--- src/rtl/hv_efuse_load_ctrl_if.sv ---
// Efuse load bundle: efuse macro read port, register write port and the load handshake.
interface hv_efuse_load_ctrl_if #(
   parameter int EFUSE_WORD_NUM = 8,
   parameter int EFUSE_DATA_W   = 8
);
   localparam int AW = $clog2(EFUSE_WORD_NUM);

   logic                    i_efuse_load_req;
   logic                    i_efuse_ctrl_reg_en;
   logic                    o_efuse_load_done;
   logic [AW-1:0]           o_efuse_addr;
   logic                    o_efuse_rd_en;
   logic [EFUSE_DATA_W-1:0] i_efuse_rdata;
   logic                    o_reg_wr_en;
   logic [AW-1:0]           o_reg_wr_addr;
   logic [EFUSE_DATA_W-1:0] o_reg_wr_data;
   logic                    o_reg_efuse_vld;

   modport slave (
      input  i_efuse_load_req,
      input  i_efuse_ctrl_reg_en,
      input  i_efuse_rdata,
      output o_efuse_load_done,
      output o_efuse_addr,
      output o_efuse_rd_en,
      output o_reg_wr_en,
      output o_reg_wr_addr,
      output o_reg_wr_data,
      output o_reg_efuse_vld
   );

   modport master (
      output i_efuse_load_req,
      output i_efuse_ctrl_reg_en,
      output i_efuse_rdata,
      input  o_efuse_load_done,
      input  o_efuse_addr,
      input  o_efuse_rd_en,
      input  o_reg_wr_en,
      input  o_reg_wr_addr,
      input  o_reg_wr_data,
      input  o_reg_efuse_vld
   );
endinterface

--- src/rtl/hv_efuse_load_ctrl.sv ---
// Efuse-to-register loader; HV_EFUSE_CHKSUM_EN gates vld on an XOR checksum of the image.
// Latency: EFUSE_WORD_NUM*(EFUSE_RD_PULSE_NUM+2) cycles from request to done.
// Backpressure: none; dropping request or enable aborts, a held request never retriggers.
module hv_efuse_load_ctrl #(
   parameter int EFUSE_WORD_NUM     = 8,
   parameter int EFUSE_DATA_W       = 8,
   parameter int EFUSE_RD_PULSE_NUM = 4
) (
   input  logic                 i_clk,
   input  logic                 i_rst_n,
   hv_efuse_load_ctrl_if.slave  efuse_if
);
   localparam int AW = $clog2(EFUSE_WORD_NUM);
   localparam int PW = 4;
   localparam logic [AW-1:0] LAST_IDX   = AW'(EFUSE_WORD_NUM - 1);
   localparam logic [PW-1:0] LAST_PULSE = PW'(EFUSE_RD_PULSE_NUM - 1);

   typedef enum logic [2:0] {
      ST_IDLE,
      ST_SETUP,
      ST_STROBE,
      ST_CAPTURE,
      ST_DONE
   } state_t;

   state_t                  state_q, state_d;
   logic [AW-1:0]           idx_q, idx_d;
   logic [PW-1:0]           pcnt_q, pcnt_d;
   logic [EFUSE_DATA_W-1:0] rdata_q, rdata_d;
   logic                    vld_q, vld_d;
   logic                    armed_q, armed_d;
   logic                    go;
`ifdef HV_EFUSE_CHKSUM_EN
   logic [EFUSE_DATA_W-1:0] acc_q, acc_d;
`endif

   assign go = efuse_if.i_efuse_load_req & efuse_if.i_efuse_ctrl_reg_en;

   always_ff @(posedge i_clk or negedge i_rst_n) begin
      if (!i_rst_n) begin
         state_q <= ST_IDLE;
         idx_q   <= '0;
         pcnt_q  <= '0;
         rdata_q <= '0;
         vld_q   <= 1'b0;
         armed_q <= 1'b1;
`ifdef HV_EFUSE_CHKSUM_EN
         acc_q   <= '0;
`endif
      end else begin
         state_q <= state_d;
         idx_q   <= idx_d;
         pcnt_q  <= pcnt_d;
         rdata_q <= rdata_d;
         vld_q   <= vld_d;
         armed_q <= armed_d;
`ifdef HV_EFUSE_CHKSUM_EN
         acc_q   <= acc_d;
`endif
      end
   end

   always_comb begin
      state_d = state_q;
      idx_d   = idx_q;
      pcnt_d  = pcnt_q;
      rdata_d = rdata_q;
      vld_d   = vld_q;
      armed_d = armed_q;
`ifdef HV_EFUSE_CHKSUM_EN
      acc_d   = acc_q;
`endif
      // A load may only start after the request has been seen low since the last start.
      if (!efuse_if.i_efuse_load_req) begin
         armed_d = 1'b1;
      end

      case (state_q)
         ST_IDLE: begin
            if (go && armed_q) begin
               state_d = ST_SETUP;
               idx_d   = '0;
               vld_d   = 1'b0;
               armed_d = 1'b0;
`ifdef HV_EFUSE_CHKSUM_EN
               acc_d   = '0;
`endif
            end
         end
         ST_SETUP: begin
            if (!go) begin
               state_d = ST_IDLE;
            end else begin
               state_d = ST_STROBE;
               pcnt_d  = '0;
            end
         end
         ST_STROBE: begin
            if (!go) begin
               state_d = ST_IDLE;
            end else if (pcnt_q == LAST_PULSE) begin
               state_d = ST_CAPTURE;
               rdata_d = efuse_if.i_efuse_rdata;
            end else begin
               pcnt_d = pcnt_q + 1'b1;
            end
         end
         ST_CAPTURE: begin
`ifdef HV_EFUSE_CHKSUM_EN
            if (idx_q != LAST_IDX) begin
               acc_d = acc_q ^ rdata_q;
            end
`endif
            if (!go) begin
               state_d = ST_IDLE;
            end else if (idx_q == LAST_IDX) begin
               state_d = ST_DONE;
`ifdef HV_EFUSE_CHKSUM_EN
               vld_d   = (acc_q == rdata_q);
`else
               vld_d   = 1'b1;
`endif
            end else begin
               state_d = ST_SETUP;
               idx_d   = idx_q + 1'b1;
            end
         end
         ST_DONE: begin
            if (!efuse_if.i_efuse_load_req) begin
               state_d = ST_IDLE;
            end
         end
         default: begin
            state_d = ST_IDLE;
         end
      endcase
   end

   // Outputs decode from the current state so reset clears them asynchronously.
   assign efuse_if.o_efuse_rd_en     = (state_q == ST_STROBE);
   assign efuse_if.o_efuse_addr      = ((state_q == ST_SETUP) || (state_q == ST_STROBE)) ? idx_q : '0;
   assign efuse_if.o_reg_wr_en       = (state_q == ST_CAPTURE);
   assign efuse_if.o_reg_wr_addr     = (state_q == ST_CAPTURE) ? idx_q : '0;
   assign efuse_if.o_reg_wr_data     = (state_q == ST_CAPTURE) ? rdata_q : '0;
   assign efuse_if.o_efuse_load_done = (state_q == ST_DONE);
   assign efuse_if.o_reg_efuse_vld   = vld_q;

endmodule

--- src/flat_wrapper.sv ---
// flat-port wrapper written by rule: the top's interface ports become plain ports
module hv_efuse_load_ctrl_flat 
#(
   parameter int EFUSE_WORD_NUM     = 8,
   parameter int EFUSE_DATA_W       = 8,
   parameter int EFUSE_RD_PULSE_NUM = 4
)
  (i_clk, i_rst_n, efuse_if_i_efuse_load_req, efuse_if_i_efuse_ctrl_reg_en, efuse_if_i_efuse_rdata, efuse_if_o_efuse_load_done, efuse_if_o_efuse_addr, efuse_if_o_efuse_rd_en, efuse_if_o_reg_wr_en, efuse_if_o_reg_wr_addr, efuse_if_o_reg_wr_data, efuse_if_o_reg_efuse_vld);
  hv_efuse_load_ctrl_if #(.EFUSE_WORD_NUM(EFUSE_WORD_NUM), .EFUSE_DATA_W(EFUSE_DATA_W)) efuse_if_i ();
  input  logic i_clk;
  input  logic i_rst_n;
  input wire logic [$bits(efuse_if_i.i_efuse_load_req)-1:0] efuse_if_i_efuse_load_req;
  input wire logic [$bits(efuse_if_i.i_efuse_ctrl_reg_en)-1:0] efuse_if_i_efuse_ctrl_reg_en;
  input wire logic [$bits(efuse_if_i.i_efuse_rdata)-1:0] efuse_if_i_efuse_rdata;
  output wire logic [$bits(efuse_if_i.o_efuse_load_done)-1:0] efuse_if_o_efuse_load_done;
  output wire logic [$bits(efuse_if_i.o_efuse_addr)-1:0] efuse_if_o_efuse_addr;
  output wire logic [$bits(efuse_if_i.o_efuse_rd_en)-1:0] efuse_if_o_efuse_rd_en;
  output wire logic [$bits(efuse_if_i.o_reg_wr_en)-1:0] efuse_if_o_reg_wr_en;
  output wire logic [$bits(efuse_if_i.o_reg_wr_addr)-1:0] efuse_if_o_reg_wr_addr;
  output wire logic [$bits(efuse_if_i.o_reg_wr_data)-1:0] efuse_if_o_reg_wr_data;
  output wire logic [$bits(efuse_if_i.o_reg_efuse_vld)-1:0] efuse_if_o_reg_efuse_vld;
  assign efuse_if_i.i_efuse_load_req = efuse_if_i_efuse_load_req;
  assign efuse_if_i.i_efuse_ctrl_reg_en = efuse_if_i_efuse_ctrl_reg_en;
  assign efuse_if_i.i_efuse_rdata = efuse_if_i_efuse_rdata;
  assign efuse_if_o_efuse_load_done = efuse_if_i.o_efuse_load_done;
  assign efuse_if_o_efuse_addr = efuse_if_i.o_efuse_addr;
  assign efuse_if_o_efuse_rd_en = efuse_if_i.o_efuse_rd_en;
  assign efuse_if_o_reg_wr_en = efuse_if_i.o_reg_wr_en;
  assign efuse_if_o_reg_wr_addr = efuse_if_i.o_reg_wr_addr;
  assign efuse_if_o_reg_wr_data = efuse_if_i.o_reg_wr_data;
  assign efuse_if_o_reg_efuse_vld = efuse_if_i.o_reg_efuse_vld;
  hv_efuse_load_ctrl #(.EFUSE_WORD_NUM(EFUSE_WORD_NUM), .EFUSE_DATA_W(EFUSE_DATA_W), .EFUSE_RD_PULSE_NUM(EFUSE_RD_PULSE_NUM)) u_core (.i_clk(i_clk), .i_rst_n(i_rst_n), .efuse_if(efuse_if_i));
endmodule
--- config.mk ---
export PLATFORM = ihp-sg13g2
export DESIGN_NAME = hv_efuse_load_ctrl_flat
export DESIGN_NICKNAME = d
export VERILOG_FILES = /design/src/rtl/hv_efuse_load_ctrl_if.sv /design/src/rtl/hv_efuse_load_ctrl.sv /design/src/flat_wrapper.sv
export SDC_FILE = /design/constraint.sdc
export NUM_CORES = 1
export LEC_CHECK = 0
export BUFFER_PORTS_ARGS = -buffer_cell sg13g2_buf_2
export CAP_MARGIN = 30
export CORE_AREA = 35 35 98 101
export DETAILED_ROUTE_END_ITERATION = 7
export DIE_AREA = 0 0 133 136
export GPL_ROUTABILITY_DRIVEN = 0
export MAX_ROUTING_LAYER = Metal4
export PLACE_DENSITY = 0.72
export SLEW_MARGIN = 20
export SYNTH_ARGS = -nofsm -noshare
export SYNTH_HDL_FRONTEND = slang
export SYNTH_SLANG_ARGS = --single-unit
export TNS_END_PERCENT = 20
--- constraint.sdc ---
create_clock -name i_clk -period 2.4 [get_ports i_clk]
set_clock_uncertainty 0.05 [all_clocks]
set_input_delay 0.48 -clock i_clk [delete_from_list [all_inputs] [get_ports i_clk]]
set_output_delay 0.48 -clock i_clk [all_outputs]
set_load 0.1 [all_outputs]
==> reports/metrics.yaml <==
floorplanning:
  dieArea_um2: 18100
  fp-row-count: 16
  initial_core_util: 0.492
  core-area_um2: 3800
  fp.dieH_um: 136
  fp.dieW_um: 133
  n_tap_cell: 0
  num_io_pins: 30
clocking:
  cts_tree: "done"
  cts_sinks: 20
  cts_max_path_buffers: 2
  cts_setup_buffers: 0
  clock_latency_ns: 0.19
  htree_levels: 2
  cts_resized: 0
  cts_buffers: 5
  cts-root-buf: "buf_2"
  postCtsHoldBufs: 0
  path_clk_slew_ns: 0.06
timing:
  rsz0062_at_grt: "no"
  worst_pin_slew_ns: 0.254
  fin_tns_setup_ns: 0
  slew_headroom: 0.899
  max_freq_mhz: 546
  post-route-period-util: 0.763
  hold_viol_final: 0
  period_minus_slack_ns: 1.83
  maxSlewViolCount: 0
  drv_fanout: 0
  final-setup-viol-count: 0
worst_setup_path:
  reg2reg_slack_ns: 1.11
  worstSetupPathType: "reg -> out"
  slowest_delay_ns: 0.26
  worstPathRequired_ns: 1.87
  reg2reg_depth: 4
  r2r_start: "u_core.state_q[2]"
  worstPathArrival_ns: 1.30
  end_kind: "primary output"
  crit_start: "u_core.state_q[0]"
  cp_cell_sequence: "nor2b_1, and2_1, buf_1, and2_1, buf_2"
  slowest_stage: "dfrbpq_1"
  crit_path_start_kind: "flip-flop"
  r2r_end: "u_core.rdata_q[7]"
  endpoint: "efuse_if_o_reg_wr_data[3]"
  critPathMostFrequentCell: "and2_1"
  cp_max_fo: 8
place:
  place_area_um2: 2140
  place_hpwl_mm: 3.25
  io_buffers: 29
route:
  viasPerCell: 6.17
  wirelength_mm: 3.96
  ant_nets: 0
  drt_pass1_iterations: 4
  vias: 889
  wire_per_inst_um: 27.5
  drt_iter0_markers: 55
  drc: 0
synthesis:
  ys_seq_area_frac: 0.524
  synth_warnings: 1
  ys_ff_latch: 20
  ys.flop_type: "dfrbpq_1"
  syn-cell-area_um2: 1870
  yosysUniqueCellTypes: 25
  synth_nets: 120
  synth_area_per_cell_um2: 17.3
  synth_cells: 108
final_layout:
  multi_input_area_um2: 829
  fin_nets: 158
  antenna_cells: 0
  final_common_cell: "buf_2"
  finalInstanceArea_um2: 2190
  regArea_um2: 980
  area_growth_pct: 16.9
  num-fill-cells: 206
  drive_gt1_frac: 0.257
  final_cell_mix: "buf_2, dfrbpq_1, and2_1"
run:
  cap_violations: 0
global_routing:
  grt_pass1_wl_mm: 5.85
  grt_max_degree: 9
  track_usage: 0.0415
  overflow: 0
  antenna_found_initial: 0
  grt_pass1_vias: 903
power:
  p_leak_nw: 112
  max-vdd-ir-drop_uv: 1750
  p_per_area_nw_per_um2: 373
status:
  status: "complete, no violations"
hold_path:
  hp-class: "reg -> reg"
==> cells in the mapped netlist, types with 2 or more instances <==
| cell | instances | share of area |
|---|---|---|
| nand4_1 | 2 | 0.012 |
| nor3_1 | 5 | 0.024 |
| and4_1 | 2 | 0.016 |
| nand2_1 | 10 | 0.039 |
| a21o_1 | 3 | 0.020 |
| inv_1 | 6 | 0.017 |
| nor2_2 | 3 | 0.017 |
| buf_1 | 2 | 0.0078 |
| mux2_1 | 9 | 0.087 |
| nand2b_1 | 2 | 0.0097 |
| nand3_1 | 6 | 0.029 |
| nor2_1 | 2 | 0.0078 |
| dfrbpq_1 | 20 | 0.52 |
| o21ai_1 | 4 | 0.019 |
| and2_1 | 15 | 0.073 |
| a21oi_1 | 8 | 0.039 |
==> kinds of logic after synthesis <==
logic type	after synthesis	share of synthesized area
and+or+nand+nor	52	0.256
AOI/OAI and AO/OA	17	0.0921
muxes	9	0.0873
xor gates and xnor gates	1	0.00776
buffers and inverters	9	0.0330
DFF	20	0.524
==> routing by layer <==
metal	GRT usage	routed length [um]
Metal2	0.0712	2110
Metal5	-	0
Metal3	0.0506	1810
Metal4	0	35
==> where the power goes <==
group	internal, mW	switching [mW]	total, mW
clock network	0.0415	0.0677	0.109
logic	0.0552	0.0994	0.155
registers	0.515	0.0360	0.551
==> registers in the layout, summed over array words and instances (netlist names) <==
| name | flops |
|---|---|
| u_core.armed_q | 1 |
| u_core.efuse_if.o_reg_efuse_vld | 1 |
| u_core.pcnt_q | 4 |
| u_core.rdata_q | 8 |
| u_core.idx_q | 3 |
| u_core.state_q | 3 |
==> worst max-delay path, delay by kind of cell, from the launching register on <==
family                 cells  cell delay, ns
and+or+nand+nor            3            0.45
DFF                        1            0.26
buffers and inverters      2            0.40
==> per-stage QoR <==
step	power (mW)	hold WS (ns)	utilization	instances	worst slack, ns
after floorplan	0.668	0.222	-	108	0.463
after global placement	0.706	0.229	0.563	139	0.848
after detailed placement	0.711	0.240	0.563	139	0.782
after CTS	0.817	0.256	0.575	144	0.558
after global routing	0.846	0.273	0.575	144	0.476
final	0.815	0.257	0.575	144	0.568
==> how the worst min path moves through the flow <==
stage	cells after the start	start	to	slack, ns
after floorplan	2	u_core.pcnt_q[1]	u_core.pcnt_q[1]	0.22
after global placement	2	u_core.efuse_if.o_reg_efuse_vld	u_core.efuse_if.o_reg_efuse_vld	0.23
after detailed placement	2	u_core.pcnt_q[1]	u_core.pcnt_q[1]	0.24
after CTS	2	u_core.pcnt_q[1]	u_core.pcnt_q[1]	0.26
after global routing	2	u_core.efuse_if.o_reg_efuse_vld	u_core.efuse_if.o_reg_efuse_vld	0.27
final	2	u_core.efuse_if.o_reg_efuse_vld	u_core.efuse_if.o_reg_efuse_vld	0.26
==> cell type report <==
| cell class | count | share of cell area |
|---|---|---|
| clock buffers | 5 | 0.0207 |
| inverters | 6 | 0.0149 |
| multi-input cells | 79 | 0.379 |
| flip-flops and latches | 20 | 0.448 |
| repair buffers | 34 | 0.137 |
Note: power is estimated with default switching activity, not from simulation.
